$ cat src/rtl/io_port_ctrl.sv
// I/O-side companion of the 8-bit pipelined CPU: RX FIFO feeding input_port,
// TX FIFO draining OUT bytes, and the interrupt request handshake FSM.
module io_port_ctrl #(
   parameter int DEPTH = 4,
   parameter int PTR_W = 2
) (
   input  logic             clk,
   input  logic             reset,
   input  logic             intr_en,
   output logic [7:0]       cpu_input_port,
   input  logic             cpu_in_ack,
   input  logic [7:0]       cpu_out_data,
   input  logic             cpu_out_we,
   output logic             cpu_interrupt,
   input  logic             cpu_intr_ack,
   input  logic             cpu_intr_ret,
   input  logic [7:0]       rx_data,
   input  logic             rx_valid,
   output logic             rx_ready,
   output logic [7:0]       tx_data,
   output logic             tx_valid,
   input  logic             tx_ready,
   output logic [PTR_W:0]   rx_count,
   output logic             out_overflow,
   output logic             in_underflow
);

   typedef enum logic [1:0] {
      IDLE    = 2'd0,
      REQ     = 2'd1,
      SERVICE = 2'd2
   } state_t;

   localparam logic [PTR_W:0] FULL_CNT = (PTR_W+1)'(DEPTH);

   logic [7:0]     rx_mem_q [DEPTH];
   logic [7:0]     tx_mem_q [DEPTH];
   logic [PTR_W-1:0] rx_wr_q, rx_wr_d, rx_rd_q, rx_rd_d;
   logic [PTR_W-1:0] tx_wr_q, tx_wr_d, tx_rd_q, tx_rd_d;
   logic [PTR_W:0] rx_cnt_q, rx_cnt_d, tx_cnt_q, tx_cnt_d;
   logic           ovf_q, ovf_d, unf_q, unf_d;
   state_t         state_q, state_d;

   logic rx_full, rx_empty, tx_full, tx_empty;
   logic rx_push, rx_pop, tx_push, tx_pop;

   assign rx_full  = (rx_cnt_q == FULL_CNT);
   assign rx_empty = (rx_cnt_q == '0);
   assign tx_full  = (tx_cnt_q == FULL_CNT);
   assign tx_empty = (tx_cnt_q == '0);

   assign rx_push = rx_valid && !rx_full;
   assign rx_pop  = cpu_in_ack && !rx_empty;
   // Full is judged on registered state, so a same-cycle pop never rescues an OUT byte.
   assign tx_push = cpu_out_we && !tx_full;
   assign tx_pop  = tx_ready && !tx_empty;

   assign rx_ready       = !rx_full;
   assign tx_valid       = !tx_empty;
   assign cpu_input_port = rx_empty ? '0 : rx_mem_q[rx_rd_q];
   assign tx_data        = tx_empty ? '0 : tx_mem_q[tx_rd_q];
   assign rx_count       = rx_cnt_q;
   assign out_overflow   = ovf_q;
   assign in_underflow   = unf_q;

   always_comb begin
      rx_wr_d  = rx_wr_q;
      rx_rd_d  = rx_rd_q;
      rx_cnt_d = rx_cnt_q;
      tx_wr_d  = tx_wr_q;
      tx_rd_d  = tx_rd_q;
      tx_cnt_d = tx_cnt_q;
      ovf_d    = ovf_q || (cpu_out_we && tx_full);
      unf_d    = unf_q || (cpu_in_ack && rx_empty);

      if (rx_push) rx_wr_d = rx_wr_q + 1'b1;
      if (rx_pop)  rx_rd_d = rx_rd_q + 1'b1;
      case ({rx_push, rx_pop})
         2'b10:   rx_cnt_d = rx_cnt_q + 1'b1;
         2'b01:   rx_cnt_d = rx_cnt_q - 1'b1;
         default: rx_cnt_d = rx_cnt_q;
      endcase

      if (tx_push) tx_wr_d = tx_wr_q + 1'b1;
      if (tx_pop)  tx_rd_d = tx_rd_q + 1'b1;
      case ({tx_push, tx_pop})
         2'b10:   tx_cnt_d = tx_cnt_q + 1'b1;
         2'b01:   tx_cnt_d = tx_cnt_q - 1'b1;
         default: tx_cnt_d = tx_cnt_q;
      endcase
   end

   always_ff @(posedge clk) begin
      if (!reset) begin
         rx_wr_q  <= '0;
         rx_rd_q  <= '0;
         rx_cnt_q <= '0;
         tx_wr_q  <= '0;
         tx_rd_q  <= '0;
         tx_cnt_q <= '0;
         ovf_q    <= 1'b0;
         unf_q    <= 1'b0;
      end else begin
         rx_wr_q  <= rx_wr_d;
         rx_rd_q  <= rx_rd_d;
         rx_cnt_q <= rx_cnt_d;
         tx_wr_q  <= tx_wr_d;
         tx_rd_q  <= tx_rd_d;
         tx_cnt_q <= tx_cnt_d;
         ovf_q    <= ovf_d;
         unf_q    <= unf_d;
      end
   end

   // Storage needs no reset: reads are masked to zero while a FIFO is empty.
   always_ff @(posedge clk) begin
      if (reset && rx_push) rx_mem_q[rx_wr_q] <= rx_data;
      if (reset && tx_push) tx_mem_q[tx_wr_q] <= cpu_out_data;
   end

   always_ff @(posedge clk) begin
      if (!reset) state_q <= IDLE;
      else        state_q <= state_d;
   end

   always_comb begin
      state_d       = state_q;
      cpu_interrupt = 1'b0;
      case (state_q)
         IDLE: begin
            if (intr_en && !rx_empty) state_d = REQ;
         end
         REQ: begin
            cpu_interrupt = 1'b1;
            if (cpu_intr_ack)  state_d = SERVICE;
            else if (!intr_en) state_d = IDLE;
         end
         SERVICE: begin
            if (cpu_intr_ret) state_d = IDLE;
         end
         default: state_d = IDLE;
      endcase
   end

endmodule

$ cat config.mk
export PLATFORM = asap7
export DESIGN_NAME = io_port_ctrl
export DESIGN_NICKNAME = d
export VERILOG_FILES = /design/src/rtl/io_port_ctrl.sv
export SDC_FILE = /design/constraint.sdc
export NUM_CORES = 1
export LEC_CHECK = 0
export BUFFER_PORTS_ARGS = -buffer_cell BUFx2_ASAP7_75t_R
export CORE_AREA = 1 1 12.8 13
export CORNER = TC
export DETAILED_ROUTE_END_ITERATION = 6
export DIE_AREA = 0 0 13.8 14
export PLACE_DENSITY = 0.74
export SLEW_MARGIN = 20
export SYNTH_ARGS = -nofsm -noshare
export SYNTH_HDL_FRONTEND = slang
export SYNTH_SLANG_ARGS = --single-unit
$ cat constraint.sdc
# times in ps, capacitances in fF
create_clock -name clk -period 200 [get_ports clk]
set_input_delay 30 -clock clk [delete_from_list [all_inputs] [get_ports clk]]
set_output_delay 30 -clock clk [all_outputs]
set_load 1 [all_outputs]
$ cat asap7_excerpts/config.mk
# Excerpt of asap7/config.mk
# A value set with ?= is a default, which the design's own settings replace.
export DONT_USE_CELLS          = *x1p*_ASAP7* *xp*_ASAP7*
export DONT_USE_CELLS          += SDF* ICG*
export PLACE_DENSITY ?= 0.60
export MIN_ROUTING_LAYER       ?= M2
export MIN_CLK_ROUTING_LAYER   ?= M4
export MAX_ROUTING_LAYER       ?= M7
$ cat asap7_excerpts/tech.lef
# Excerpt of asap7/lef/asap7_tech_1x_201209.lef
LAYER M1
  TYPE ROUTING ;
  DIRECTION VERTICAL ;
  PITCH 0.036 ;
  WIDTH 0.018 ;
END M1
LAYER M2
  TYPE ROUTING ;
  DIRECTION HORIZONTAL ;
  WIDTH 0.018 ;
  PITCH 0.045 0.036 ;
END M2
LAYER M3
  TYPE ROUTING ;
  DIRECTION VERTICAL ;
  PITCH 0.036 ;
  WIDTH 0.018 ;
END M3
LAYER M4
  TYPE ROUTING ;
  DIRECTION HORIZONTAL ;
  PITCH 0.048 ;
  WIDTH 0.024 ;
END M4
LAYER M5
  TYPE ROUTING ;
  DIRECTION VERTICAL ;
  PITCH 0.048 ;
  WIDTH 0.024 ;
END M5
LAYER M6
  TYPE ROUTING ;
  DIRECTION HORIZONTAL ;
  PITCH 0.064 ;
  WIDTH 0.032 ;
END M6
LAYER M7
  TYPE ROUTING ;
  DIRECTION VERTICAL ;
  PITCH 0.064 ;
  WIDTH 0.032 ;
  TYPE ROUTING ;
  DIRECTION VERTICAL ;
END M7
# Excerpt of asap7/lef/asap7sc7p5t_28_R_1x_220121a.lef
SITE asap7sc7p5t
  CLASS CORE ;
  SIZE 0.054 BY 0.270 ;
END asap7sc7p5t
$ cat asap7_excerpts/setRC.tcl
# Excerpt of asap7/setRC.tcl
# Resistance in kohm and capacitance in fF, per um of wire. Final timing uses extracted values instead.
set_layer_rc -layer M2 -resistance 4.62311E-02 -capacitance 1.84542E-01
set_layer_rc -layer M3 -resistance 3.63251E-02 -capacitance 1.53955E-01
set_layer_rc -layer M4 -resistance 2.03083E-02 -capacitance 1.89434E-01
set_layer_rc -layer M5 -resistance 1.93005E-02 -capacitance 1.71593E-01
set_layer_rc -layer M6 -resistance 1.18619E-02 -capacitance 1.76146E-01
set_layer_rc -layer M7 -resistance 1.25311E-02 -capacitance 1.47030E-01
set_wire_rc -signal -resistance 3.23151E-02 -capacitance 1.73323E-01
set_wire_rc -clock -resistance 5.13971E-02 -capacitance 1.44549E-01
$ cat asap7_excerpts/cells.lib
/* Excerpt of the cell library that the flow read, with its values unchanged. It holds, for a
   selection of cell families, the type with the most instances after synthesis (run 1). It also
   covers part of the worst setup path after synthesis (run 1). Some of that path's arcs have their
   delay table, in full. Where several tables fit an arc's edges, the slowest sets its delay; tables
   that set no delay on this path are left out. Further tables are examples, with their first few
   index points only. Units and nominal conditions, the same in each file, are given once.
   Everything else is left out. */
/* asap7/lib/NLDM/asap7sc7p5t_AO_RVT_TT_nldm_211120.lib.gz */
library (asap7sc7p5t_AO_RVT_TT_nldm_211120) {
  delay_model : table_lookup;
  capacitive_load_unit (1,ff);
  leakage_power_unit : "1pW";
  time_unit : "1ps";
  voltage_unit : "1V";
  nom_temperature : 25;
  nom_voltage : 0.7;
  operating_conditions (PVT_0P7V_25C) {
    process : 1;
    temperature : 25;
    voltage : 0.7;
  }
  lu_table_template (delay_template_7x7_x1) {
    variable_1 : input_net_transition;
    variable_2 : total_output_net_capacitance;
  }
  cell (AO21x1_ASAP7_75t_R) {
    area : 0.08748;
    leakage_power () {
      value : 121.333;
    }
    pin (Y) {
      direction : output;
      function : "(A1 * A2) + (B)";
      timing () {
        related_pin : "B";
        timing_sense : positive_unate;
        timing_type : combinational;
        when : "(!A1 * A2)";
        cell_rise (delay_template_7x7_x1) {
          index_1 ("5, 10, 20, 40, 80, 160, 320");
          index_2 ("0.72, 1.44, 2.88, 5.76, 11.52, 23.04, 46.08");
          values ( \
            "13.7514, 16.8361, 22.6744, 34.1131, 56.8478, 102.229, 192.947", \
            "15.5146, 18.6053, 24.4576, 35.9069, 58.6537, 104.035, 194.757", \
            "18.483, 21.5831, 27.4473, 38.9215, 61.6826, 107.088, 197.803", \
            "22.6296, 25.7789, 31.7062, 43.225, 65.9805, 111.4, 202.116", \
            "28.2606, 31.4882, 37.377, 48.9099, 71.7842, 117.224, 207.939", \
            "35.554, 38.9825, 44.9759, 56.4801, 79.2972, 124.937, 215.767", \
            "44.4972, 48.3504, 54.6345, 66.1689, 88.9844, 134.457, 225.524" \
          );
        }
      }
    }
    pin (A1) {
      direction : input;
      capacitance : 0.556025;
    }
    pin (A2) {
      direction : input;
      capacitance : 0.57002;
    }
    pin (B) {
      direction : input;
      capacitance : 0.570737;
    }
  }
}
/* asap7/lib/NLDM/asap7sc7p5t_INVBUF_RVT_TT_nldm_220122.lib.gz */
library (asap7sc7p5t_INVBUF_RVT_TT_nldm_211120) {
  cell (INVx1_ASAP7_75t_R) {
    area : 0.04374;
    leakage_power () {
      value : 51.1588;
    }
    pin (Y) {
      direction : output;
      function : "!A";
    }
    pin (A) {
      direction : input;
      capacitance : 0.619928;
    }
  }
}
/* asap7/lib/NLDM/asap7sc7p5t_SEQ_RVT_TT_nldm_220123.lib */
library (asap7sc7p5t_SEQ_RVT_TT_nldm_220123) {
  power_lut_template (passive_power_template_7x1) {
    variable_1 : input_transition_time;
  }
  cell (DFFHQNx1_ASAP7_75t_R) {
    area : 0.2916;
    leakage_power () {
      value : 229.737;
    }
    pin (QN) {
      direction : output;
      function : "IQN";
    }
    pin (CLK) {
      direction : input;
      capacitance : 0.474736;
      internal_power () {
        when : "(!D * !QN)";
        fall_power (passive_power_template_7x1) {
          index_1 ("5, 10");
          values ( \
            "0.573837, 0.570405" \
          );
        }
      }
    }
    pin (D) {
      direction : input;
      capacitance : 0.558822;
    }
    ff (IQN,IQNN) {
      clocked_on : "CLK";
      next_state : "!D";
    }
  }
}
/* asap7/lib/NLDM/asap7sc7p5t_SIMPLE_RVT_TT_nldm_211120.lib.gz */
library (asap7sc7p5t_SIMPLE_RVT_TT_nldm_211120) {
  lu_table_template (delay_template_7x7_x1) {
    variable_1 : input_net_transition;
    variable_2 : total_output_net_capacitance;
  }
  power_lut_template (power_template_7x7_x1) {
    variable_1 : input_transition_time;
    variable_2 : total_output_net_capacitance;
  }
  cell (AND3x1_ASAP7_75t_R) {
    area : 0.08748;
    pin (Y) {
      direction : output;
      function : "(A * B * C)";
      timing () {
        related_pin : "C";
        timing_sense : positive_unate;
        timing_type : combinational;
        cell_rise (delay_template_7x7_x1) {
          index_1 ("5, 10, 20, 40, 80, 160, 320");
          index_2 ("0.72, 1.44, 2.88, 5.76, 11.52, 23.04, 46.08");
          values ( \
            "23.3016, 27.0503, 33.5195, 45.324, 68.1895, 113.614, 204.341", \
            "24.2844, 28.0267, 34.4878, 46.3021, 69.1707, 114.61, 205.326", \
            "26.0358, 29.7683, 36.2138, 48.0218, 70.8849, 116.319, 207.043", \
            "28.9377, 32.7618, 39.3041, 51.1692, 74.0579, 119.489, 210.214", \
            "33.3822, 37.2865, 43.9505, 56.0574, 79.0223, 124.483, 215.224", \
            "39.6781, 43.7865, 50.6245, 62.7533, 85.8418, 131.498, 222.377", \
            "48.1156, 52.6303, 59.9047, 72.4038, 95.6326, 141.312, 232.267" \
          );
        }
      }
    }
    pin (A) {
      direction : input;
      capacitance : 0.589755;
    }
    pin (B) {
      direction : input;
      capacitance : 0.553015;
    }
    pin (C) {
      direction : input;
      capacitance : 0.55229;
    }
  }
  cell (NAND2x1_ASAP7_75t_R) {
    area : 0.08748;
    leakage_power () {
      value : 91.2355;
    }
    pin (Y) {
      direction : output;
      function : "(!A) + (!B)";
      internal_power () {
        related_pin : "B";
        rise_power (power_template_7x7_x1) {
          index_1 ("5, 10, 20");
          index_2 ("0.72, 1.44, 2.88");
          values ( \
            "0.193895, 0.201608, 0.207855", \
            "0.186267, 0.19231, 0.1993", \
            "0.178721, 0.183319, 0.190284" \
          );
        }
      }
    }
    pin (A) {
      direction : input;
      capacitance : 0.990183;
    }
    pin (B) {
      direction : input;
      capacitance : 0.990331;
    }
  }
  cell (NAND2x2_ASAP7_75t_R) {
    area : 0.1458;
    pin (Y) {
      direction : output;
      function : "(!A) + (!B)";
      timing () {
        related_pin : "B";
        timing_sense : negative_unate;
        timing_type : combinational;
        cell_rise (delay_template_7x7_x1) {
          index_1 ("5, 10, 20, 40, 80, 160, 320");
          index_2 ("1.44, 2.88, 5.76, 11.52, 23.04, 46.08, 92.16");
          values ( \
            "8.55846, 11.6375, 17.5814, 29.141, 52.0179, 97.6616, 188.907", \
            "10.295, 13.3457, 19.2224, 30.8196, 53.7091, 99.3381, 190.594", \
            "13.4508, 16.9193, 22.8014, 34.3481, 57.3793, 103.087, 194.19", \
            "17.9853, 22.6464, 30.0821, 42.0118, 64.8345, 110.384, 201.503", \
            "24.4276, 30.8978, 40.9095, 56.0028, 79.8764, 125.16, 216.191", \
            "33.6499, 42.5444, 56.2274, 77.4247, 108.551, 155.981, 247.081", \
            "47.8284, 59.1631, 78.1231, 107.036, 149.713, 212.42, 307.624" \
          );
        }
      }
    }
    pin (A) {
      direction : input;
      capacitance : 1.92205;
    }
    pin (B) {
      direction : input;
      capacitance : 2.03952;
    }
  }
}
# == Word-level counts from Yosys, hierarchy flattened ==
# Memory sizes are Yosys's and may differ from the RTL's. A register that Yosys moved wholly into a read port is not among the register bits.
# Cells that the tools add are included.
# word_totals
reg_bits,18
ram_bits,64
inputBits,25
out_inout_bits,24
mem_count,2
# mem_list
memory,depth,width,rd,rd_clocked_by_memory_dff,write_ports,line_no,source
rx_mem_q,4,8,1,1,1,36,logic [7:0] rx_mem_q [DEPTH];
tx_mem_q,4,8,1,1,1,37,logic [7:0] tx_mem_q [DEPTH];
# op_classes
add_sub_neg,8
n_eq_ne,11
muxes,18
n_reduce_logical,21
# ops
op,count
$mux W2,8
$mux W8,2
$pmux W3 S2,2
$logic_and A1 B1 Y1,9
$add A2 B1 Y2 const B,4
$add A3 B1 Y3 const B,2
$eq A2 B1 Y1 const B,3
$eq A2 B2 Y1 const B,3
$eq A3 B3 Y1 const B,2
$logic_not A3 Y1,2
$pmux W2 S3,1
$sub A3 B1 Y3 const B,2
$mux W1,5
$logic_not A1 Y1,4
$ne A2 B2 Y1 const B,2
$reduce_bool A2 Y1,2
$ne A3 B3 Y1 const B,1
$reduce_and A3 Y1,1
$logic_not A2 Y1,1
$logic_or A1 B1 Y1,2

# == Depth between registers and ports, before layout ==
# Gate-level depths: netlist (run 1).
# logic_depth
ltp_word,6
mapped_depth,7

# == Worst setup path before layout (run 1) ==
# OpenSTA, ideal clock, no wires.
# synth_path
kind,reg-to-reg
from,register tx_cnt_q[1]
to,memory tx_mem_q[3][5]
setup_ps,20.1
t_arrival_ps,206.2
required_time_ps,179.9
slack_ps,-26.3
path_stages_with_launch,7
n_path_buf,2
period_less_slack_ps,226.3
cell_sequence,DFFHQNx1 NAND2x2 OA211x2 BUFx6f BUFx12f AND3x1 AO21x1
# synth_between
elab_chain_cells,6
# synth_lines
element,line_no,source
from (decl),40,"logic [PTR_W:0] rx_cnt_q, rx_cnt_d, tx_cnt_q, tx_cnt_d;"
from (signal assigned),109,tx_cnt_q <= tx_cnt_d;
$eq A3 B3 Y1,49,assign tx_full = (tx_cnt_q == FULL_CNT);
$logic_not A1 Y1,55,assign tx_push = cpu_out_we && !tx_full;
$logic_and A1 B1 Y1,55,
$logic_and A1 B1 Y1,118,if (reset && tx_push) tx_mem_q[tx_wr_q] <= cpu_out_data;
$mux W1,118,
$mux W1 (not written as such),118,
to (decl),37,
# Every way passes these cells.

# == Cells and area after synthesis (run 1), for the excerpt's cell types ==
# synth_cell_usage
cell_type,count,total_area_um2
DFFHQNx1,86,25.078
INVx1,61,2.668
NAND2x1,59,5.161
AO21x1,52,4.549
AND3x1,51,4.461
NAND2x2,3,0.437
other types (19),154,16.898
total,466,59.253

# == Worst setup path after synthesis (run 1), arc by arc ==
# OpenSTA, ideal clock, no wires.
# synth_path_start
kind,reg-to-reg
launch_clk_at_ps,0.0
# synth_arcs
cell_type,pins,edges,input_slew_ps,load_cap_fF,cell_delay_ps
DFFHQNx1,CLK -> QN,rise -> fall,0.0,5.56,68.8
NAND2x2,B -> Y,fall -> rise,51.8,3.11,25.7
OA211x2,A2 -> Y,rise -> rise,28.2,1.20,31.6
BUFx6f,A -> Y,rise -> rise,13.4,7.17,21.0
BUFx12f,A -> Y,rise -> rise,14.8,8.81,19.9
AND3x1,C -> Y,rise -> rise,11.9,0.56,23.8
AO21x1,B -> Y,rise -> rise,12.0,0.56,15.4
# synth_capture
t_arrival_ps,206.2
required_time_ps,179.9
slack_ps,-26.3

==> flow_metrics.tcl, run 1 <==
set metrics [dict create \
    p_leak_nw 80.74 \
    async_flop_share 0 \
    slowest_stage "DFFHQNx1" \
    drive_above_1_share 0.4780 \
    fin_area_um2 78.27 \
    yosysTopAreaCellShare 0.4232 \
    wire_per_inst_um 1.809 \
    dp.final_hpwl_um 818.2 \
    maxSlewViolCount 0 \
    hold_viol 0 \
    max_stage_delay_ps 57 \
    slew_headroom 0.7539 \
    p_per_area_mw_per_mm2 21410 \
    place_congestion 0.5413 \
    diodes 0 \
    cp.arrival_ps 262 \
    synth-seq-cells 86 \
    grt_usage 0.07994 \
    finalCriticalPeriod_ps 292.1 \
    drv_cap 0 \
    initial_core_util 0.4237 \
    ir_drop_v 0.006176 \
    violations "negative setup slack" \
    post-place-ws_ps -20.80 \
    status "complete, but fails checks" \
    postSynthCellCount 466 \
    yosysTopAreaCell "DFFHQNx1" \
    tightestPinTransition_ps 78.74 \
    path_max_fanout 32 \
    clock-sinks 86 \
    drtPass1Iterations 4 \
    fmaxAchievable_ghz 3.423 \
    ios 49 \
    routed_wl_um 1268 \
    io_buffers 48 \
    yosysMostFrequentCell "DFFHQNx1" \
    crit_required_ps 170 \
    die_area_um2 193.2 \
    syn_to_final_growth_pct 32.09 \
    ys_warn_count 1 \
    syn_nets 491 \
    numCtsBuffers 9 \
    timing.final.crit_share 1.461 \
    vias_per_cell 6.572 \
    die_w_um 13.80 \
    setup-violations-final 98 \
    path_cells "BUFx10, NAND2x1, OA211x2, OA21x2, BUFx2" \
    synthTopCellsByArea "DFFHQNx1 (42%), NAND2x1 (8.7%), AO21x1 (7.7%)" \
    rsz0062_at_grt "yes" \
    min_path_type "in -> reg" \
    htreeDepth 3 \
    cts_root_buffer "BUFx4" \
    post-route-drc-count 0 \
    coreArea_um2 139.9 \
    vias 4607 \
    postRouteAntennaNets 0 \
    fin_util 0.5596 \
    cts_buffer_depth 2 \
    cts_tree "built" \
    seq_area_frac_synth 0.4232 \
    grt_overflow 0 \
    synth_area_per_cell_um2 0.1272 \
    total_power_mw 1.675 \
    synth_ff_type "DFFHQNx1" \
    die_h_um 14 \
    synth_cell_type_count 25 \
    finalNetCount 633 \
    finalWorstSetupSlack_ps -92.15 \
    cp-end-kind "output port" \
    critPathLaunchType "flop" \
    yosys-top-cells-count "DFFHQNx1 (86), INVx1 (61), NAND2x1 (59)" \
    critPathKind "reg -> out" \
    grt_pass1_wl_um 2008 \
    initialDrtViolationCount 86 \
    fin_worst_skew_ps 4.156 \
    clkTransAtPathRegs_ps 28 \
    dp_cells 622 \
    post_dp_cell_area_um2 67.35 \
    grt_pass1_vias 4297 \
    synth_area_um2 59.25 \
    rows 44 \
    clock_latency_ps 65 \
    grt_max_degree 33 \
    finalNonFillerCells 701 \
]
==> metrics by stage <==
step / setup TNS [ps] / hold slack [ps]
2_1_floorplan: -680.5 / 38.20
3_3_place_gp: -891.1 / 53.71
3_5_place_dp: -975.5 / 54.36
4_1_cts: -3123 / 3.430
5_1_grt: -4057 / 0.6529
6_report: -3510 / 5.100
==> routing by layer <==
metal | wire (um) | vias up | GRT usage
M6 | 0 | 0 | 0
M2 | 483 | 2466 | 0.1786
M4 | 131 | 32 | 0.02744
M7 | 0 | - | 0
M3 | 619 | 250 | 0.1578
M5 | 34 | 0 | 0.02606
M1 | - | 1859 | -
==> critical path: cells and delay by family, from the launching register on <==
family	cells	cell delay [ps]
and+or+nand+nor	1	14
AOI/OAI and AO/OA	2	62
buffers and inverters	2	50
DFF	1	57
==> where the power goes <==
group	internal, mW	switching (mW)	total, mW
logic	0.277	0.198	0.475
registers	0.707	0.0698	0.777
clock network	0.243	0.180	0.423
total	1.23	0.448	1.68
==> cells in the final DEF (no fill, tap or decap), types with 2 or more instances in the layout <==
cell type and n:
OAI21x1 5, AND2x2 10, AND4x1 2, AND2x4 3, AOI21x1 11, OR3x1 9
OA211x2 40, AND3x1 49, BUFx6f 42, DFFHQNx2 3, INVx1 57, BUFx10 3
NAND2x2 15, BUFx24 2, DFFHQNx1 83, AOI22x1 2, XNOR2x2 5, INVx5 2
BUFx4f 3, OR2x2 3, BUFx4 9, OA21x2 35, AO21x1 52, OR4x1 2
INVx4 3, BUFx2 58, XOR2x2 2, NAND2x1 47, BUFx3 50
==> worst paths after layout <==
kind | from | to | slack, ps | cells past startpoint
setup / recovery | flop | cpu_input_port[1] | -92 | 5
hold / removal | cpu_out_data[0] | tx_mem_q[1][0]$_DFFE_PP_ | 5 | 3
setup reg to reg | rx_count[2]$_SDFFE_PN0P_ | rx_mem_q[1][7]$_DFFE_PP_ | -36 | 6
hold reg to reg | out_overflow$_SDFF_PN0_ | out_overflow$_SDFF_PN0_ | 54 | 1
==> area by class of cell <==
type | count | area, um2
Sequential cell | 86 | 25.12
Multi-Input combinational cell | 296 | 30.01
Timing Repair Buffer | 152 | 15.05
Inverter | 62 | 2.901
Clock inverter | 1 | 0.1021
Fill cell | 633 | 61.59
Clock buffer | 15 | 2.435
Timing Repair inverter | 1 | 0.08748
Tap cell | 88 | 2.566
==> flip-flops by register name, indices dropped and copies added, names as in the netlist, 2 cells and up, named ones only <==
| signal | cells |
|---|---|
| rx_mem_q | 32 |
| tx_mem_q | 32 |
| rx_count | 3 |
| tx_cnt_q | 3 |
| rx_rd_q | 2 |
| rx_wr_q | 2 |
| state_q | 2 |
| tx_rd_q | 2 |
| tx_wr_q | 2 |
==> logic make-up after synthesis <==
family | Yosys count | share of synthesized area
simple gates | 141 | 0.2121
buf+inv | 86 | 0.09080
compound gates | 146 | 0.2549
xor+xnor | 7 | 0.01895
flops | 86 | 0.4232
==> what timing repair did <==
action | in CTS | in global routing
pin swaps | 38 | 23
endpoints found under the hold margin | 36 | 2
resized for setup | 55 | 27
gates cloned | 6 | 1
setup endpoints to repair | 88 | 100
hold buffers | 18 | 2
setup buffers | 24 | 14
(Power assumes the default switching activity.)
==> run 2, diff against run 1 <==
- CTS_BUF_LIST: not set -> BUFx8_ASAP7_75t_R
==> run 2 against run 1 <==
Net effect: the flow still finishes with violations (negative setup slack); utilization fell by 1.6 points; register-to-register slack gained 4 ps; die area is the same; maximum frequency rose by 4.5%; sequential share of layout area grew 0.95 points; clock power down 9.7%.
==> flow_metrics.tcl, run 2 (synthesized netlist as in run 1, its figures left out) <==
set metrics [dict create \
    dp.final_hpwl_um 818.2 \
    maxSlewViolCount 0 \
    cp-end-kind "output port" \
    final_common_cell "DFFHQNx1" \
    syn_to_final_growth_pct 28.27 \
    clock_latency_ps 55 \
    cp.arrival_ps 250 \
    status "complete, but fails checks" \
    diodes 0 \
    fin_area_um2 76.01 \
    slew_headroom 0.7480 \
    path_max_fanout 32 \
    die_h_um 14 \
    max_stage_delay_ps 54 \
    critPathKind "reg -> out" \
    timing.final.crit_share 1.398 \
    final_cell_mix "DFFHQNx1 (83), INVx1 (57), AO21x1 (52)" \
    drtPass1Iterations 4 \
    critPathLaunchType "flop" \
    place_congestion 0.5413 \
    setup-violations-final 97 \
    fin_worst_skew_ps 3.863 \
    timing.rr.start "rx_count[2]$_SDFFE_PN0P_" \
    io_buffers 48 \
    multi_input_area_um2 30.01 \
    grt_overflow 0 \
    hold_viol 0 \
    grt_pass1_vias 4275 \
    clock-sinks 86 \
    post-route-drc-count 0 \
    worst-path-buf-inv 2 \
    total_power_mw 1.626 \
    drv_cap 0 \
    ios 49 \
    postRouteAntennaNets 0 \
    clkTransAtPathRegs_ps 18 \
    vias_per_cell 6.738 \
    coreArea_um2 139.9 \
    grt_pass1_wl_um 1983 \
    wire_per_inst_um 1.827 \
    finalNetCount 608 \
    p_per_area_mw_per_mm2 21400 \
    die_w_um 13.80 \
    numCtsBuffers 9 \
    num-fill-cells 658 \
    cts_tree "built" \
    seq_area_um2 25.12 \
    fmaxAchievable_ghz 3.577 \
    routed_wl_um 1235 \
    cts_root_buffer "BUFx8" \
    rows 44 \
    grt_max_degree 33 \
    htreeDepth 3 \
    violations "negative setup slack" \
    die_area_um2 193.2 \
    vias 4555 \
    worst_hold_startpoint "cpu_out_data[6]" \
    drive_above_1_share 0.4575 \
    path_cells "BUFx10, NAND2x1, OA211x2, OA21x2, BUFx2" \
    p_leak_nw 77.60 \
    ir_drop_v 0.005502 \
    min_path_type "in -> reg" \
    slowest_stage "DFFHQNx1" \
    cp_top_family "compound AO/OA/AOI/OAI gates" \
    grt_usage 0.07903 \
    rsz0062_at_grt "yes" \
    post_dp_cell_area_um2 67.35 \
    finalWorstSetupSlack_ps -79.58 \
    initial_core_util 0.4237 \
    crit_required_ps 170 \
    reg_top3 "rx_mem_q x32, tx_mem_q x32" \
    cts_buffer_depth 2 \
    tightestPinTransition_ps 80.64 \
    initialDrtViolationCount 62 \
    finalCriticalPeriod_ps 279.6 \
]
## run 2: timing repair
action / CTS / global route
endpoints found under the setup margin: 88 / 99
endpoints found under the hold margin: 2 / 1
pin swaps: 41 / 15
setup buffers: 23 / 9
hold buffers: 2 / 1
resized for setup: 59 / 23
gates cloned: 6 / 1
## run 2: path summary, 6_finish.rpt
check,to,slack (ps),cells past startpoint
worst min-delay path,tx_mem_q[1][6]$_DFFE_PP_,2,2
worst min register to register,out_overflow$_SDFF_PN0_,54,1
worst max register to register,rx_mem_q[1][5]$_DFFE_PP_,-32,6
worst max-delay path,cpu_input_port[1],-80,5
## run 2: layout make-up
type	instances	area share
clock inverter	5	0.005179
timing repair inverter	1	0.001151
tap	88	0.03376
multi-input combinational	296	0.3948
sequential	86	0.3305
timing repair buffer	127	0.1711
clock buffer	11	0.02532
inverter	62	0.03817
## run 2: power breakdown
| group | total, mW | switching, mW | leakage (nW) | internal [mW] |
|---|---|---|---|---|
| Clock | 0.382 | 0.186 | 3.06 | 0.197 |
| Combinational | 0.462 | 0.195 | 54.9 | 0.267 |
| Sequential | 0.782 | 0.0699 | 19.6 | 0.712 |
| Total | 1.63 | 0.451 | 77.6 | 1.18 |
## run 2: worst reg2reg max path, stage by stage, from the launching register on
cell,delay (ps)
DFFHQNx2,75
BUFx3,29
BUFx6f,17
OA211x2,38
NAND2x2,20
BUFx6f,23
AO21x1,19
## run 2: metal layers
metal  global-route usage  vias up  wire length (um)
M1                      -     1809                 -
M2                 0.1780     2479               488
M7                      0        -                 0
M6                      0        0                 0
M3                 0.1546      231               593
M5                0.02908        0                39
M4                0.02419       36               113
## run 2: stage by stage
stage               hold WS [ps]  utilization  cells  setup WS (ps)  setup TNS [ps]
global placement           53.71       0.4815    622         -18.15          -891.1
CTS                       0.1448       0.5324    668         -70.19           -2527
global route             0.01477       0.5435    676         -83.80           -3272
detailed placement         54.36       0.4815    622         -20.80          -975.5
finish                     2.230       0.5435    676         -79.58           -2851
floorplan                  38.20            -    466         -24.20          -680.5
==> run 3, diff against run 2 <==
- ABC_CLOCK_PERIOD_IN_PS: not set -> 200
- BUFFER_PORTS_ARGS: -buffer_cell BUFx2_ASAP7_75t_R -> not set
- DONT_BUFFER_PORTS: not set -> 1
- PLACE_DENSITY: 0.74 -> 0.71
==> run 3 against run 2 <==
Net effect: the run still ends with negative setup slack unresolved; die area stayed put; first-iteration DRC count is 77% higher; utilization decreased by 1.8 points; non-clock buffer count decreased by 29; count of clock-buffer cells in the layout is 1 lower; largest power group unchanged; clock skew shrank 0.18 ps; via count is 2.5% lower.
==> flow_metrics.tcl, run 3 (synthesized netlist as in run 1, its figures left out) <==
set metrics [dict create \
    cts_root_buffer "BUFx8" \
    cts_tree "built" \
    drtPass1Iterations 4 \
    critPathKind "reg -> out" \
    cp.arrival_ps 228 \
    numCtsBuffers 9 \
    maxSlewViolCount 0 \
    grt_pass1_vias 4006 \
    dp.final_hpwl_um 767.5 \
    die_h_um 14 \
    grt_usage 0.07719 \
    timing.rr.start "rx_count[1]$_SDFFE_PN0P_" \
    post-route-drc-count 0 \
    tightestPinTransition_ps 89.16 \
    initialDrtViolationCount 110 \
    dr_wl_m4_um 119 \
    cp-end-kind "output port" \
    vias 4441 \
    worst-path-buf-inv 1 \
    crit_required_ps 170 \
    cts_buffer_depth 2 \
    cp_top_family "compound AO/OA/AOI/OAI gates" \
    post_dp_cell_area_um2 63.29 \
    route.m3.wl_um 578 \
    die_area_um2 193.2 \
    final_common_cell "DFFHQNx1" \
    ios 49 \
    path_cells "BUFx10, NAND2x1, OA211x2, OA21x2" \
    grt_overflow 0 \
    vias_per_cell 6.864 \
    finalCriticalPeriod_ps 257.6 \
    io_buffers 0 \
    critPathLaunchType "flop" \
    clock_latency_ps 54 \
    max_stage_delay_ps 56 \
    clock-sinks 86 \
    routed_wl_um 1200 \
    slowest_stage "DFFHQNx1" \
    finalNonFillerCells 647 \
    drv_cap 0 \
    syn_to_final_growth_pct 24.07 \
    dp_cells 569 \
    diodes 0 \
    hold_viol 0 \
    grt_pass1_wl_um 1928 \
    min_path_type "in -> reg" \
    fin_area_um2 73.51 \
    timing.final.crit_share 1.288 \
    worst_hold_startpoint "rx_data[5]" \
    ir_drop_v 0.005463 \
    p_leak_nw 72.67 \
    drive_above_1_share 0.4275 \
    finalNetCount 579 \
    path_max_fanout 32 \
    setup-violations-final 97 \
    violations "negative setup slack" \
    coreArea_um2 139.9 \
    m2_length_um 472 \
    p_per_area_mw_per_mm2 21710 \
    initial_core_util 0.4237 \
    wire_per_inst_um 1.855 \
    r2r_cells 7 \
    num-fill-cells 634 \
    slew_headroom 0.7214 \
    fin_util 0.5256 \
    status "complete, but fails checks" \
    htreeDepth 3 \
    reg_top3 "rx_mem_q x32, tx_mem_q x32" \
    place_congestion 0.5552 \
    grt_max_degree 33 \
    die_w_um 13.80 \
    rows 44 \
    whs_path_depth 2 \
    rsz0062_at_grt "yes" \
    fin_worst_skew_ps 3.686 \
    finalWorstSetupSlack_ps -57.60 \
    postRouteAntennaNets 0 \
    crit_cells 4 \
    post-place-ws_ps -17.78 \
    clkTransAtPathRegs_ps 19 \
    fmaxAchievable_ghz 3.882 \
    final_cell_mix "DFFHQNx1 (84), INVx1 (57), AO21x1 (52)" \
]
[run 3: cell types whose count changed in the layout (fill, tap and decap cells not counted), moves of 2 or more]
cell	previous run	this run
AND2x2	11	8
AND2x4	2	5
BUFx6f	41	30
BUFx2	42	29
INVx4	5	3
BUFx3	43	37
[run 3: repair_timing]
item                                    CTS  global route
pin swaps                                32            24
resized for setup                        38            23
hold endpoints to repair                 84             3
endpoints found under the setup margin   89            99
gates cloned                              6             1
hold buffers                             24             3
setup buffers                            20            14
[run 3: layout make-up]
class                   count  area, um2  area share
multi-input cells         297      30.33      0.4125
flip-flops and latches     86      25.11      0.3415
repair buffers             98      10.13      0.1378
inverters                  62      2.887     0.03927
well taps                  88      2.566     0.03491
clock buffers              10      1.750     0.02380
clock inverters             6     0.7436     0.01012
[run 3: metal layers]
metal / vias to the layer above / track usage / share of wire
M7: - / 0 / 0
M6: 0 / 0 / 0
M5: 0 / 0.01981 / 0.025
M4: 29 / 0.02521 / 0.099
M3: 272 / 0.1506 / 0.48
M2: 2388 / 0.1801 / 0.39
M1: 1752 / - / -
[run 3: metrics by stage]
stage                     power, mW  hold slack, ps  TNS [ps]
final                         1.596           2.565     -2944
after global routing          1.641          0.2526     -3528
after CTS                     1.578          0.4725     -2935
after detailed placement      1.171           31.74    -796.2
after global placement        1.164           31.65    -685.5
after floorplan               1.123           38.20    -680.5
[run 3: power by group]
group          switching [mW]  internal, mW
clock network           0.195         0.185
registers              0.0688         0.711
logic                   0.186         0.250
[run 3: path summary, 6_finish.rpt]
path                                            endpoint  slack [ps]
worst max-delay path                   cpu_input_port[4]         -58
worst min-delay path            rx_mem_q[0][5]$_DFFE_PP_           3
worst max register to register  rx_mem_q[3][3]$_DFFE_PP_         -48
worst min register to register   out_overflow$_SDFF_PN0_          55
[run 3: worst register-to-register path, delay by kind of cell (launching register included)]
| kind | cells | stage delay, ps |
|---|---|---|
| buf+inv | 3 | 71 |
| simple gates | 2 | 38 |
| flops | 1 | 64 |
| compound gates | 2 | 63 |
